`src/rtl/pong_pkg.sv`:
```
`default_nettype none
// ============================================================================
//  Module      : pong_pkg
//  Description : Shared constants, FSM state type and paddle helper for the
//                pong LED-matrix scanner.
//  Revision    : 1.0 - initial release
// ============================================================================
package pong_pkg;

    localparam int COLS     = 64;
    localparam int ROWS     = 32;
    localparam int PADDLE_H = 4;

    localparam int COL_W = $clog2(COLS);
    localparam int ROW_W = $clog2(ROWS);

    // First column of each score field (MSB first, four columns wide)
    localparam int L_SCORE_COL = 2;
    localparam int R_SCORE_COL = 58;

    typedef enum logic [2:0] {
        IDLE    = 3'd0,
        SNAP    = 3'd1,
        SHIFT   = 3'd2,
        LATCH   = 3'd3,
        DISPLAY = 3'd4
    } state_t;

    // Paddle coverage evaluated 7 bits wide so a top value near 63 cannot
    // wrap around into the low rows; rows beyond the panel simply never match.
    function automatic logic paddle_covers(input logic [5:0]       top,
                                           input logic [ROW_W-1:0] row);
        logic [6:0] w_top;
        logic [6:0] w_row;
        w_top = 7'(top);
        w_row = 7'(row);
        return (w_row >= w_top) && (w_row <= w_top + 7'(PADDLE_H - 1));
    endfunction

endpackage
`default_nettype wire

```
`src/rtl/pong_matrix_scanner_if.sv`:
```
`default_nettype none
// ============================================================================
//  Module      : pong_matrix_scanner_if
//  Description : Game-state inputs and HUB75-style panel outputs of the
//                scanner. master = game core / panel side, slave = scanner.
//  Ports       : enable, ball_x/y, left/right_paddle_y, left/right_score (in)
//                row_addr, pix_data, pix_clk, pix_latch, pix_oe_n,
//                frame_done (out)
//  Revision    : 1.0 - initial release
// ============================================================================
interface pong_matrix_scanner_if;
    logic       enable;
    logic [5:0] ball_x;
    logic [4:0] ball_y;
    logic [5:0] left_paddle_y;
    logic [5:0] right_paddle_y;
    logic [3:0] left_score;
    logic [3:0] right_score;

    logic [4:0] row_addr;
    logic       pix_data;
    logic       pix_clk;
    logic       pix_latch;
    logic       pix_oe_n;
    logic       frame_done;

    modport master (
        output enable, ball_x, ball_y, left_paddle_y, right_paddle_y,
               left_score, right_score,
        input  row_addr, pix_data, pix_clk, pix_latch, pix_oe_n, frame_done
    );

    modport slave (
        input  enable, ball_x, ball_y, left_paddle_y, right_paddle_y,
               left_score, right_score,
        output row_addr, pix_data, pix_clk, pix_latch, pix_oe_n, frame_done
    );
endinterface
`default_nettype wire

```
`src/rtl/pong_pixel_gen.sv`:
```
`default_nettype none
// ============================================================================
//  Module      : pong_pixel_gen
//  Description : Combinational pixel(row, col) from the frame snapshot:
//                paddles, ball, dashed centre net and both scores.
//  Ports       : i_row, i_col       - pixel being shifted
//                i_ball_x/y, i_lpy, i_rpy, i_lscore, i_rscore - snapshot
//                o_pixel            - lit / dark
//  Revision    : 1.0 - initial release
// ============================================================================
module pong_pixel_gen
    import pong_pkg::*;
(
    input  logic [ROW_W-1:0] i_row,
    input  logic [COL_W-1:0] i_col,
    input  logic [5:0]       i_ball_x,
    input  logic [4:0]       i_ball_y,
    input  logic [5:0]       i_lpy,
    input  logic [5:0]       i_rpy,
    input  logic [3:0]       i_lscore,
    input  logic [3:0]       i_rscore,
    output logic             o_pixel
);
    logic       w_left_pad, w_right_pad, w_ball, w_net;
    logic       w_left_score, w_right_score;
    logic [1:0] w_loff, w_roff;

    assign w_left_pad  = (i_col == '0) && paddle_covers(i_lpy, i_row);
    assign w_right_pad = (i_col == COL_W'(COLS - 1)) && paddle_covers(i_rpy, i_row);
    assign w_ball      = (i_col == i_ball_x) && (i_row == i_ball_y);
    assign w_net       = (i_col == COL_W'(COLS / 2 - 1)) && !i_row[0];

    // Offset within a 4-column score field; offset 0 carries the MSB.
    assign w_loff = 2'(i_col - COL_W'(L_SCORE_COL));
    assign w_roff = 2'(i_col - COL_W'(R_SCORE_COL));

    assign w_left_score  = (i_row == '0)
                         && (i_col >= COL_W'(L_SCORE_COL))
                         && (i_col <= COL_W'(L_SCORE_COL + 3))
                         && i_lscore[2'd3 - w_loff];
    assign w_right_score = (i_row == '0)
                         && (i_col >= COL_W'(R_SCORE_COL))
                         && (i_col <= COL_W'(R_SCORE_COL + 3))
                         && i_rscore[2'd3 - w_roff];

    assign o_pixel = w_left_pad | w_right_pad | w_ball | w_net
                   | w_left_score | w_right_score;
endmodule
`default_nettype wire

```
`src/rtl/pong_matrix_scanner.sv`:
```
`default_nettype none
// ============================================================================
//  Module      : pong_matrix_scanner
//  Description : Scans a per-frame snapshot of the pong game state onto a
//                64x32 serial-shift LED matrix, one row per scan slot.
//  Ports       : clk, reset (async, active-high)
//                scan_if (slave) - game inputs and panel outputs
//  Parameters  : DWELL - clocks a latched row stays lit (>= 1)
//  Revision    : 1.0 - initial release
// ============================================================================
module pong_matrix_scanner
    import pong_pkg::*;
#(
    parameter int DWELL = 256
) (
    input  logic                  clk,
    input  logic                  reset,
    pong_matrix_scanner_if.slave  scan_if
);
    localparam int DW_W = (DWELL > 1) ? $clog2(DWELL) : 1;

    state_t           r_state, w_next_state;
    logic [ROW_W-1:0] r_row, r_row_addr;
    logic [COL_W-1:0] r_col;
    logic             r_phase;   // 0 = data set-up half, 1 = shift-clock high half
    logic [DW_W-1:0]  r_dwell;

    logic [5:0]       r_bx, r_lpy, r_rpy;
    logic [4:0]       r_by;
    logic [3:0]       r_ls, r_rs;

    logic w_pixel, w_last_col, w_last_row, w_last_dwell;
    logic w_pix_data, w_pix_clk, w_pix_latch, w_pix_oe_n, w_frame_done;

    pong_pixel_gen u_pixel_gen (
        .i_row    (r_row),
        .i_col    (r_col),
        .i_ball_x (r_bx),
        .i_ball_y (r_by),
        .i_lpy    (r_lpy),
        .i_rpy    (r_rpy),
        .i_lscore (r_ls),
        .i_rscore (r_rs),
        .o_pixel  (w_pixel)
    );

    assign w_last_col   = (r_col == COL_W'(COLS - 1)) && r_phase;
    assign w_last_row   = (r_row == ROW_W'(ROWS - 1));
    assign w_last_dwell = (r_dwell == DW_W'(DWELL - 1));

    always_ff @(posedge clk or posedge reset) begin
        if (reset) r_state <= IDLE;
        else       r_state <= w_next_state;
    end

    always_comb begin
        w_next_state = r_state;
        w_pix_data   = 1'b0;
        w_pix_clk    = 1'b0;
        w_pix_latch  = 1'b0;
        w_pix_oe_n   = 1'b1;
        w_frame_done = 1'b0;
        case (r_state)
            IDLE:  if (scan_if.enable) w_next_state = SNAP;
            SNAP:  w_next_state = SHIFT;
            SHIFT: begin
                w_pix_data = w_pixel;
                w_pix_clk  = r_phase;
                if (w_last_col) w_next_state = LATCH;
            end
            LATCH: begin
                w_pix_latch  = 1'b1;
                w_next_state = DISPLAY;
            end
            DISPLAY: begin
                w_pix_oe_n = 1'b0;
                if (w_last_dwell) begin
                    if (w_last_row) begin
                        w_frame_done = 1'b1;
                        // enable is only consulted at frame boundaries
                        w_next_state = scan_if.enable ? SNAP : IDLE;
                    end else begin
                        w_next_state = SHIFT;
                    end
                end
            end
            default: w_next_state = IDLE;
        endcase
    end

    always_ff @(posedge clk or posedge reset) begin
        if (reset) begin
            r_row      <= '0;
            r_col      <= '0;
            r_phase    <= 1'b0;
            r_dwell    <= '0;
            r_row_addr <= '0;
            r_bx       <= '0;
            r_by       <= '0;
            r_lpy      <= '0;
            r_rpy      <= '0;
            r_ls       <= '0;
            r_rs       <= '0;
        end else begin
            case (r_state)
                SNAP: begin
                    // Freeze the game state so the core can update without tearing
                    r_bx    <= scan_if.ball_x;
                    r_by    <= scan_if.ball_y;
                    r_lpy   <= scan_if.left_paddle_y;
                    r_rpy   <= scan_if.right_paddle_y;
                    r_ls    <= scan_if.left_score;
                    r_rs    <= scan_if.right_score;
                    r_row   <= '0;
                    r_col   <= '0;
                    r_phase <= 1'b0;
                    r_dwell <= '0;
                end
                SHIFT: begin
                    r_phase <= ~r_phase;
                    if (r_phase) r_col <= r_col + 1'b1;
                end
                LATCH: begin
                    r_row_addr <= r_row;
                    r_dwell    <= '0;
                end
                DISPLAY: begin
                    r_dwell <= r_dwell + 1'b1;
                    if (w_last_dwell) begin
                        r_row   <= r_row + 1'b1;
                        r_col   <= '0;
                        r_phase <= 1'b0;
                    end
                end
                default: ;
            endcase
        end
    end

    assign scan_if.row_addr   = r_row_addr;
    assign scan_if.pix_data   = w_pix_data;
    assign scan_if.pix_clk    = w_pix_clk;
    assign scan_if.pix_latch  = w_pix_latch;
    assign scan_if.pix_oe_n   = w_pix_oe_n;
    assign scan_if.frame_done = w_frame_done;
endmodule
`default_nettype wire

```
`src/flat_wrapper.sv`:
```
// flat-port wrapper written by rule: the top's interface ports become plain ports
module pong_matrix_scanner_flat import pong_pkg::*;
#(
    parameter int DWELL = 256
)
  (clk, reset, scan_if_enable, scan_if_ball_x, scan_if_ball_y, scan_if_left_paddle_y, scan_if_right_paddle_y, scan_if_left_score, scan_if_right_score, scan_if_row_addr, scan_if_pix_data, scan_if_pix_clk, scan_if_pix_latch, scan_if_pix_oe_n, scan_if_frame_done);
  pong_matrix_scanner_if scan_if_i ();
  input  logic clk;
  input  logic reset;
  input wire logic [$bits(scan_if_i.enable)-1:0] scan_if_enable;
  input wire logic [$bits(scan_if_i.ball_x)-1:0] scan_if_ball_x;
  input wire logic [$bits(scan_if_i.ball_y)-1:0] scan_if_ball_y;
  input wire logic [$bits(scan_if_i.left_paddle_y)-1:0] scan_if_left_paddle_y;
  input wire logic [$bits(scan_if_i.right_paddle_y)-1:0] scan_if_right_paddle_y;
  input wire logic [$bits(scan_if_i.left_score)-1:0] scan_if_left_score;
  input wire logic [$bits(scan_if_i.right_score)-1:0] scan_if_right_score;
  output wire logic [$bits(scan_if_i.row_addr)-1:0] scan_if_row_addr;
  output wire logic [$bits(scan_if_i.pix_data)-1:0] scan_if_pix_data;
  output wire logic [$bits(scan_if_i.pix_clk)-1:0] scan_if_pix_clk;
  output wire logic [$bits(scan_if_i.pix_latch)-1:0] scan_if_pix_latch;
  output wire logic [$bits(scan_if_i.pix_oe_n)-1:0] scan_if_pix_oe_n;
  output wire logic [$bits(scan_if_i.frame_done)-1:0] scan_if_frame_done;
  assign scan_if_i.enable = scan_if_enable;
  assign scan_if_i.ball_x = scan_if_ball_x;
  assign scan_if_i.ball_y = scan_if_ball_y;
  assign scan_if_i.left_paddle_y = scan_if_left_paddle_y;
  assign scan_if_i.right_paddle_y = scan_if_right_paddle_y;
  assign scan_if_i.left_score = scan_if_left_score;
  assign scan_if_i.right_score = scan_if_right_score;
  assign scan_if_row_addr = scan_if_i.row_addr;
  assign scan_if_pix_data = scan_if_i.pix_data;
  assign scan_if_pix_clk = scan_if_i.pix_clk;
  assign scan_if_pix_latch = scan_if_i.pix_latch;
  assign scan_if_pix_oe_n = scan_if_i.pix_oe_n;
  assign scan_if_frame_done = scan_if_i.frame_done;
  pong_matrix_scanner #(.DWELL(DWELL)) u_core (.clk(clk), .reset(reset), .scan_if(scan_if_i));
endmodule
```
`config.mk`:
```
export PLATFORM = ihp-sg13g2
export DESIGN_NAME = pong_matrix_scanner_flat
export DESIGN_NICKNAME = d
export VERILOG_FILES = /design/src/rtl/pong_pkg.sv /design/src/rtl/pong_matrix_scanner_if.sv /design/src/rtl/pong_pixel_gen.sv /design/src/rtl/pong_matrix_scanner.sv /design/src/flat_wrapper.sv
export SDC_FILE = /design/constraint.sdc
export NUM_CORES = 1
export LEC_CHECK = 0
export BUFFER_PORTS_ARGS = -buffer_cell sg13g2_buf_4
export CAP_MARGIN = 25
export CORE_MARGIN = 20
export CORE_UTILIZATION = 57
export DETAILED_ROUTE_END_ITERATION = 12
export PLACE_DENSITY = 0.81
export SETUP_SLACK_MARGIN = 0.5
export SYNTH_ARGS = -nofsm -noshare
export SYNTH_HDL_FRONTEND = slang
export SYNTH_SLANG_ARGS = --single-unit
export TNS_END_PERCENT = 1
```
`constraint.sdc`:
```
create_clock -name clk -period 1.93 [get_ports clk]
set_input_delay 0.193 -clock clk [delete_from_list [all_inputs] [get_ports clk]]
set_output_delay 0.193 -clock clk [all_outputs]
set_load 0.05 [all_outputs]
```
==> results.tsv, run 1 <==
metric	value	unit
endpoint_kind	output port	
final_cells	393	
cts.path.max_buffers	2	
cts.sink_count	59	
muxShareOfSynthArea	0.118	
ys_types	30	
synthesis.nets	336	
ys_warn_count	1	
path_max_fanout	5	
worst-slew-pin-transition	0.255	ns
crit_family	buffers and inverters	
hold_path_class	in2reg	
first_iter_violations	354	
dp_cells	355	
syn-cell-area	0.00556	mm²
synth-compound-area-share	0.0806	
power.density	659	mW/mm²
hold_buffers	0	
fin_util	0.748	
seq_area_frac_synth	0.520	
finalPower	4.59	mW
antenna_found_initial	0	
drc	0	
rows	25	
r2r_setup_slack	0.58	ns
cts_buffers	17	
drtAntennaViolNets	0	
grt_pass1_vias	2489	
cp.buffers_inverters	2	
drt_first_pass_iters	4	
fin_nets	424	
h-tree-depth	4	
synth_comb_area_leader	simple AND/OR/NAND/NOR gates	
ir_worst_vdd	8.20	mV
grt_max_degree	17	
worstPathRequired	1.74	ns
start_util	0.598	
place.gp.congestion	0.492	
grt_pass1_wl	16400	µm
io_pins	44	
grt.total_usage	0.0775	
hold_violations	0	
final_layout_size_suffix_gt1_frac	0.252	
crit_chain	buf_8 > mux4_1 > a22oi_1 > o21ai_1 > nand3b_1 > nand4_1 > buf_4	
clkTransAtPathRegs	0.03	ns
drv_fanout	1	
setup_viol	0	
clk_latency	0.33	ns
ys_seq_elements	59	
die_height	139	µm
critical_path_arrival	1.43	ns
rsz0062_at_grt	true	
cp_slowest_cell	dfrbpq_2	
synth_cells	302	
synthSimpleGateAreaFrac	0.190	
antennaDiodeCount	0	
cap_violations	0	
timing.fmax	618	MHz
setup_tns	0	ns
slew-limit-headroom	0.898	
io_buffers	43	
die_w	139	µm
overflow	0	
worstSetupPathType	reg2out	
clock_skew	0.00408	ns
p_leak	206	nW
dpl_cell_area	0.00625	mm²
core-area	0.00930	mm²
violations	max-fanout violations	
die-area	0.0193	mm²
n_tap_cell	0	
via_count	2570	
fin_crit_sh	0.838	
cts_tree	done	
status	finished, violations left	
synth-xor-area-share	0.0548	
hpwlAfterDp	7600	µm
finalInstanceArea	0.00696	mm²
min_period	1.62	ns
wl_per_cell	27.0	µm
totalWireLength	10600	µm
area_growth	25.2	%
root_buffer	buf_4	
slew_violations	0	
max_stage_delay	0.22	ns
start_kind	flop	
avgSynthCellArea	18.4	µm²
viasPerCell	6.54	
==> layout by cell type, fill, tap and decap left out, types with 2 or more instances in the layout <==
cell type and n:
nor2_1 22, nor2b_2 3, mux4_1 2, inv_2 2
nor2b_1 9, nand2b_1 11, buf_2 4, o21ai_1 32
buf_4 45, a21oi_1 9, nand4_1 7, nand2_1 20
dfrbpq_2 11, nor3_1 2, nor4_1 3, xor2_1 12
and2_1 7, buf_1 28, xnor2_1 9, nor3_2 2
and3_1 5, nand3b_1 4, buf_8 23, nor4_2 2
dfrbpq_1 48, mux2_1 32, nor2_2 3, nand3_1 10
inv_1 14, or4_1 3, a221oi_1 3
==> worst paths after layout <==
path | startpoint | end | cells after the start
max in group asynchronous | reset | u_core.r_lpy[0]$_DFFE_PP0P_ | 4
max | u_core.r_col[1]$_DFFE_PP0P_ | scan_if_pix_data | 7
max reg2reg | u_core.r_state[0]$_DFFE_PP0P_ | u_core.r_bx[0]$_DFFE_PP0P_ | 5
min reg2reg | u_core.scan_if.row_addr[2]$_DFFE_PP0P_ | u_core.scan_if.row_addr[2]$_DFFE_PP0P_ | 2
min in group asynchronous | reset | u_core.r_state[0]$_DFFE_PP0P_ | 2
min | scan_if_right_paddle_y[2] | u_core.r_rpy[2]$_DFFE_PP0P_ | 3
==> kinds of logic after synthesis <==
| group | count (synthesis) |
|---|---|
| and+or+nand+nor | 115 |
| muxes | 34 |
| xor gates and xnor gates | 21 |
| buffers and inverters | 26 |
| DFF | 59 |
| AOI/OAI and AO/OA | 47 |
==> where the power goes <==
part | total (mW) | internal, mW | switching, mW
registers | 2.45 | 2.22 | 0.235
logic | 1.15 | 0.629 | 0.523
clock network | 0.984 | 0.631 | 0.353
==> layer usage <==
layer	part of all wire	global-route usage	wire length [µm]
Metal2	0.52	0.207	5470
Metal3	0.42	0.115	4460
Metal4	0.061	0.000483	645
Metal5	0.0042	0	45
==> cells in the mapped netlist <==
library cell / count / area, µm²
dfrbpq_1: 59 / 2890
mux2_1: 32 / 581
o21ai_1: 32 / 290
nor2_1: 23 / 167
nand2_1: 21 / 152
nor2b_1: 12 / 109
xor2_1: 12 / 174
inv_1: 11 / 59.9
nand2b_1: 11 / 99.8
a21oi_1: 10 / 90.7
nand3_1: 10 / 90.7
xnor2_1: 9 / 131
and2_1: 7 / 63.5
buf_2: 7 / 63.5
nand4_1: 7 / 76.2
buf_1: 6 / 43.5
and3_1: 5 / 63.5
nor4_1: 5 / 54.4
nand3b_1: 4 / 50.8
a221oi_1: 3 / 43.5
or4_1: 3 / 43.5
mux4_1: 2 / 76.2
nor2_2: 2 / 21.8
nor3_1: 2 / 18.1
nor3_2: 2 / 32.7
a21o_1: 1 / 12.7
a22oi_1: 1 / 10.8
buf_8: 1 / 23.6
inv_4: 1 / 10.9
nand2b_2: 1 / 14.5
==> layout make-up <==
class                   instances  area, µm²
clock buffers                  17        392
clock inverters                 5       27.2
fillers                       376       2340
inverters                      12       74.4
multi-input cells             217       2510
flip-flops and latches         59       2910
repair buffers                 83       1040
==> worst register-to-register path, stage by stage (launching register included) <==
cell and delay (ns):
dfrbpq_1 0.24, nor2b_1 0.17, and2_1 0.24, buf_8 0.14, buf_1 0.21, mux2_1 0.22
==> what timing repair did <==
action | in CTS | in global routing
setup endpoints to repair | 3 | 10
pin swaps | 7 | 5
gates resized for setup | 36 | 3
setup buffers | 11 | 5
==> stage by stage <==
step | setup WS, ns | hold WS [ns]
floorplan | 0.496 | 0.284
global placement | 0.505 | 0.278
detailed placement | 0.502 | 0.281
CTS | 0.325 | 0.0104
global route | 0.212 | 0.0132
finish | 0.312 | 0.0215
==> registers in the layout, summed over array words and instances (netlist names) <==
name                     count
u_core.r_dwell               8
u_core.r_bx                  6
u_core.r_col                 6
u_core.r_lpy                 6
u_core.r_rpy                 6
u_core.r_by                  5
u_core.r_row                 5
u_core.scan_if.row_addr      5
u_core.r_ls                  4
u_core.r_rs                  4
u_core.r_state               3
u_core.r_phase               1
No activity file was read; power rests on OpenSTA's default activity.
==> run 2, diff against run 1 <==
- clock period: 1.93 -> 1.5 ns (I/O delays scaled with it)
==> run 2 against run 1 <==
Effect of this change: the flow finishes with violations (max-fanout violations, negative setup slack); combinational power is 38% higher; clock-buffer cell count stayed put; hold slack worse by 0.0067 ns; critical path depth stayed put; sequential share of layout area is 3.0 points lower; clock skew is 0.00066 ns lower; sequential cell count stayed put; first-iteration DRC count is 45% lower; utilization is 6.2 points higher; critical endpoint unchanged; highest routed layer is now Metal4.
==> results.tsv, run 2 (synthesis gave the netlist of run 1 again) <==
metric	value	unit	change
status	finished, violations left		
violations	max-fanout violations, negative setup slack		
fin_crit_sh	1.02		
p_leak	187	nW	-9.3%
start_kind	flop		
clk_latency	0.33	ns	about the same
regMostFlops	u_core.r_dwell		
grt_pass1_wl	16100	µm	-1.7%
via_count	2560		-0.39%
viasPerCell	6.15		-5.9%
largest_reg_flops	8		unchanged
antenna_found_initial	0		unchanged
slew_violations	0		unchanged
min_period	1.54	ns	
root_buffer	buf_4		
fillers	334		-11%
endpoint_kind	output port		
slew-limit-headroom	0.895		-0.00339
cts_tree	done		
die-area	0.0193	mm²	unchanged
hpwlAfterDp	7390	µm	-2.8%
power.density	802	mW/mm²	+22%
drt_first_pass_iters	6		+2
min_from	scan_if_right_score[3]		
fin_nets	447		+5.4%
grt_pass1_vias	2530		+1.6%
clkTransAtPathRegs	0.03	ns	about the same
wl_metal2	5910	µm	+8.0%
hold_violations	0		unchanged
ir_worst_vdd	9.55	mV	+17%
timing.fmax	651	MHz	
crit_start	u_core.r_row[4]$_DFFE_PP0P_		
cap_violations	0		unchanged
io_buffers	43		unchanged
dp_slack	0.158	ns	-0.344 ns
dpl_cell_area	0.00627	mm²	+0.23%
wl_metal4	462	µm	-28%
core-area	0.00930	mm²	unchanged
place.gp.congestion	0.499		+1.4%
grt_max_degree	17		unchanged
setup_tns	-0.0362	ns	-0.0362 ns
rows	25		unchanged
rsz0062_at_grt	true		
wl_metal3	4460	µm	about the same
first_iter_violations	196		-45%
fin_hold_ws	0.0149	ns	-0.00665 ns
final_cell_mix	41 x dfrbpq_1, 40 x buf_4, 32 x mux2_1, 32 x o21ai_1, 31 x buf_8		
drv_fanout	1		unchanged
die_w	139	µm	unchanged
die_height	139	µm	unchanged
seq_area	0.00292	mm²	+0.44%
totalWireLength	10800	µm	+2.0%
grt.total_usage	0.0748		-0.00271
overflow	0		unchanged
finalInstanceArea	0.00754	mm²	+8.3%
worstSetupPathType	reg2out		
final_common_cell	dfrbpq_1		
area_growth	35.5	%	
r2r-start	u_core.r_state[1]$_DFFE_PP0P_		
critical_path_arrival	1.39	ns	-0.04 ns
io_pins	44		unchanged
final_layout_size_suffix_gt1_frac	0.296		+0.0438
wl_per_cell	26.0	µm	-3.6%
hold_path_class	in2reg		
path_max_fanout	6		+1
start_util	0.598		unchanged
setup_viol	1		+1
drtAntennaViolNets	0		unchanged
worst-slew-pin-transition	0.264	ns	+0.00851 ns
reg2regPathDepth	8		+3
hold_depth	2		-1
n_tap_cell	0		unchanged
antennaDiodeCount	0		unchanged
fin_ws	-0.0362	ns	-0.348 ns
clock_skew	0.00342	ns	-0.000658 ns
fin_util	0.810		+0.0619
cts.path.max_buffers	2		unchanged
cts_buffers	17		unchanged
worstPathRequired	1.35	ns	-0.39 ns
final_cells	416		+5.9%
h-tree-depth	4		unchanged
multiInputGateArea	0.00257	mm²	+2.2%
cts.sink_count	59		unchanged
drc	0		unchanged
finalPower	6.04	mW	+32%
dp_cells	359		+1.1%
run 2: final timing paths:
kind	end	slack [ns]
min reg2reg	u_core.scan_if.row_addr[3]$_DFFE_PP0P_	0.28
min in group asynchronous	u_core.r_state[1]$_DFFE_PP0P_	0.09
max in group asynchronous	u_core.r_rs[3]$_DFFE_PP0P_	0.88
max	scan_if_pix_data	-0.04
min	u_core.r_rs[3]$_DFFE_PP0P_	0.01
max reg2reg	u_core.r_col[3]$_DFFE_PP0P_	0.24
run 2: power by group:
part           internal [mW]  switching, mW
registers               2.86          0.322
clock network          0.811          0.452
logic                  0.923          0.670
run 2: routing by layer:
metal,vias up,part of all wire,global-route usage
Metal1,1327,-,-
Metal2,1152,0.55,0.192
Metal3,81,0.41,0.117
Metal4,0,0.043,0
Metal5,-,0,0
run 2: layout make-up:
class,count,area share
multi-input cells,217,0.341
inverters,12,0.0104
clock buffers,17,0.0520
flip-flops and latches,59,0.388
clock inverters,5,0.00361
repair buffers,106,0.205
run 2: critical path, cell delays in order, from the launching register on:
cell and delay, ns:
dfrbpq_2 0.23, buf_8 0.10, xnor2_1 0.09, nand4_1 0.15
nor4_2 0.16, nand3_1 0.11, nand4_1 0.08, buf_4 0.14
run 2: timing repair:
action	CTS	global route
pin swaps	41	34
hold buffers	2	21
gates cloned	0	0
gates resized for setup	63	8
setup endpoints to repair	56	57
setup buffers	8	4
hold endpoints to repair	2	21
==> run 3, diff against run 2 <==
- CORE_UTILIZATION: 57 -> 49
- PLACE_DENSITY: 0.81 -> 0.71
==> run 3 against run 2 <==
Effect of this change: the run still ends with max-fanout violations, negative setup slack unresolved; clock skew is 0.0048 ns higher; sequential power about the same; setup slack lost 0.019 ns; cell count grew 0.48%; first-iteration DRC count decreased by 16%; register-to-register slack got worse by 0.02 ns; critical endpoint unchanged; largest power group unchanged.
==> results.tsv, run 3 (synthesis gave the netlist of run 1 again) <==
metric	value	unit	change
drv_fanout	1		unchanged
h-tree-depth	4		unchanged
power_switching	1.39	mW	-3.5%
clk_latency	0.34	ns	about the same
slew_violations	0		unchanged
hold_end	u_core.r_lpy[2]$_DFFE_PP0P_		
largest_reg_flops	8		unchanged
drc	0		unchanged
n_tap_cell	0		unchanged
dp_slack	0.124	ns	-0.0339 ns
power_frac_seq	0.532		+0.005
fin_nets	449		+0.45%
final_cells	418		+0.48%
grt.total_usage	0.0689		-0.00588
worstSetupPathType	reg2out		
fillers	478		+43%
clock_skew	0.00826	ns	+0.00484 ns
die-area	0.0215	mm²	+11%
multiInputGateArea	0.00253	mm²	-1.3%
regMostFlops	u_core.r_dwell		
hpwlAfterDp	7600	µm	+2.8%
crit_chain	inv_1 > nor4_2 > nand4_1 > a21oi_1 > nand3b_1 > nand4_1 > buf_4		
max_stage_delay	0.23	ns	about the same
final_cell_mix	46 x dfrbpq_1, 41 x buf_4, 32 x mux2_1, 32 x o21ai_1, 29 x buf_8		
hold_path_class	in2reg		
wl_metal4	446	µm	-3.5%
io_pins	44		unchanged
cts_tree	done		
wl_metal2	5290	µm	-11%
path_max_fanout	8		+2
pwr-share-comb	0.257		-0.007
totalWireLength	10300	µm	-4.5%
ir_worst_vdd	13.5	mV	+42%
fin_crit_sh	1.04		+0.0124
dp_cells	360		+0.28%
io_buffers	43		unchanged
setup_viol	2		+1
final_layout_size_suffix_gt1_frac	0.268		-0.0277
fin_ws	-0.0547	ns	-0.0185 ns
final_common_cell	dfrbpq_1		
fin_hold_ws	0.0181	ns	+0.00324 ns
drt_first_pass_iters	4		-2
rsz0062_at_grt	true		
wl_metal3	4610	µm	+3.5%
timing.fmax	643	MHz	-1.2%
antenna_found_initial	0		unchanged
slew-limit-headroom	0.905		+0.0104
p_leak	276	nW	+48%
min_period	1.55	ns	+0.0185 ns
endpoint_kind	output port		
first_iter_violations	164		-16%
seq_area	0.00291	mm²	-0.31%
grt_pass1_wl	16500	µm	+2.5%
overflow	0		unchanged
power.clock.fraction	0.211		+0.002
status	finished, violations left		
r2r_setup_slack	0.22	ns	-0.02 ns
clkTransAtPathRegs	0.03	ns	about the same
core-area	0.0108	mm²	+16%
violations	max-fanout violations, negative setup slack		
power.density	794	mW/mm²	-1.0%
place.gp.congestion	0.499		about the same
die_height	147	µm	+5.6%
r2r-start	u_core.r_state[1]$_DFFE_PP0P_		
grt_max_degree	17		unchanged
antennaDiodeCount	0		unchanged
cts.path.max_buffers	2		unchanged
rows	27		+8.0%
via_count	2507		-2.1%
worst-slew-pin-transition	0.238	ns	-0.0260 ns
cts_buffers	17		unchanged
fin_util	0.695		-0.116
cap_violations	0		unchanged
area_growth	35.3	%	
root_buffer	buf_4		
hold_depth	2		unchanged
drtAntennaViolNets	0		unchanged
min_from	scan_if_left_paddle_y[2]		
intPower	4.57	mW	-0.50%
cts.sink_count	59		unchanged
reg2regPathDepth	8		unchanged
critical_path_arrival	1.40	ns	about the same
crit_top_cell	nand4_1		
swShare	0.233		-0.00551
die_w	147	µm	+5.6%
worstPathRequired	1.35	ns	about the same
cp_slowest_cell	dfrbpq_2		
start_util	0.513		-0.0844
reg2reg_to	u_core.r_col[3]$_DFFE_PP0P_		
start_kind	flop		
wl_per_cell	24.8	µm	-4.9%
grt_pass1_vias	2608		+3.1%
viasPerCell	6.00		-2.5%
hold_violations	0		unchanged
==> run 3: worst max-delay path by stage <==
stage / depth (start not counted) / slack, ns / endpoint / startpoint
after detailed placement: 7 / 0.12 / u_core.r_col[3]$_DFFE_PP0P_ / u_core.r_state[1]$_DFFE_PP0P_
after global routing: 8 / -0.15 / scan_if_pix_data / u_core.r_row[3]$_DFFE_PP0P_
after global placement: 7 / 0.13 / u_core.r_col[3]$_DFFE_PP0P_ / u_core.r_state[1]$_DFFE_PP0P_
after floorplan: 7 / 0.11 / scan_if_pix_data / u_core.r_row[3]$_DFFE_PP0P_
final: 7 / -0.05 / scan_if_pix_data / u_core.r_state[1]$_DFFE_PP0P_
after CTS: 8 / -0.04 / scan_if_pix_data / u_core.r_row[3]$_DFFE_PP0P_
==> run 3: cell type report <==
cell class | instances | share of cell area
Sequential cell | 59 | 0.387
Clock buffer | 17 | 0.0521
Inverter | 12 | 0.0104
Timing Repair Buffer | 108 | 0.209
Multi-Input combinational cell | 217 | 0.337
Clock inverter | 5 | 0.00362
==> run 3: through the flow <==
| stage | TNS, ns | cell area [µm²] | power, mW |
|---|---|---|---|
| 2_1_floorplan | 0 | 5570 | 4.14 |
| 3_3_place_gp | 0 | 6280 | 4.45 |
| 3_5_place_dp | 0 | 6280 | 4.49 |
| 4_1_cts | -0.0685 | 7420 | 5.97 |
| 5_1_grt | -0.297 | 7520 | 6.24 |
| 6_report | -0.0931 | 7520 | 5.97 |
==> run 3: repair_timing <==
item | CTS | global route
endpoints found under the setup margin | 56 | 56
setup buffers | 9 | 0
gates resized for setup | 56 | 3
pin swaps | 42 | 29
hold endpoints to repair | 22 | 5
hold buffers | 22 | 5
==> run 3: power by group through the flow <==
| stage | Sequential (mW) | Clock, mW | Combinational (mW) |
|---|---|---|---|
| 2_1_floorplan | 3.02 | 0 | 1.11 |
| 3_3_place_gp | 3.16 | 0 | 1.29 |
| 3_5_place_dp | 3.17 | 0 | 1.32 |
| 4_1_cts | 3.18 | 1.29 | 1.51 |
| 5_1_grt | 3.22 | 1.35 | 1.66 |
| 6_report | 3.17 | 1.26 | 1.54 |
==> run 3: worst max-delay path, delay by kind of cell, from the launching register on <==
family | cells | cell delay, ns
AOI/OAI and AO/OA | 1 | 0.10
buffers and inverters | 2 | 0.23
DFF | 1 | 0.23
and+or+nand+nor | 4 | 0.50
==> run 3: per-layer routing <==
layer | GRT usage | vias up | part of all wire
Metal1 | - | 1329 | -
Metal2 | 0.171 | 1116 | 0.51
Metal3 | 0.112 | 62 | 0.45
Metal4 | 0 | 0 | 0.043
Metal5 | 0 | - | 0
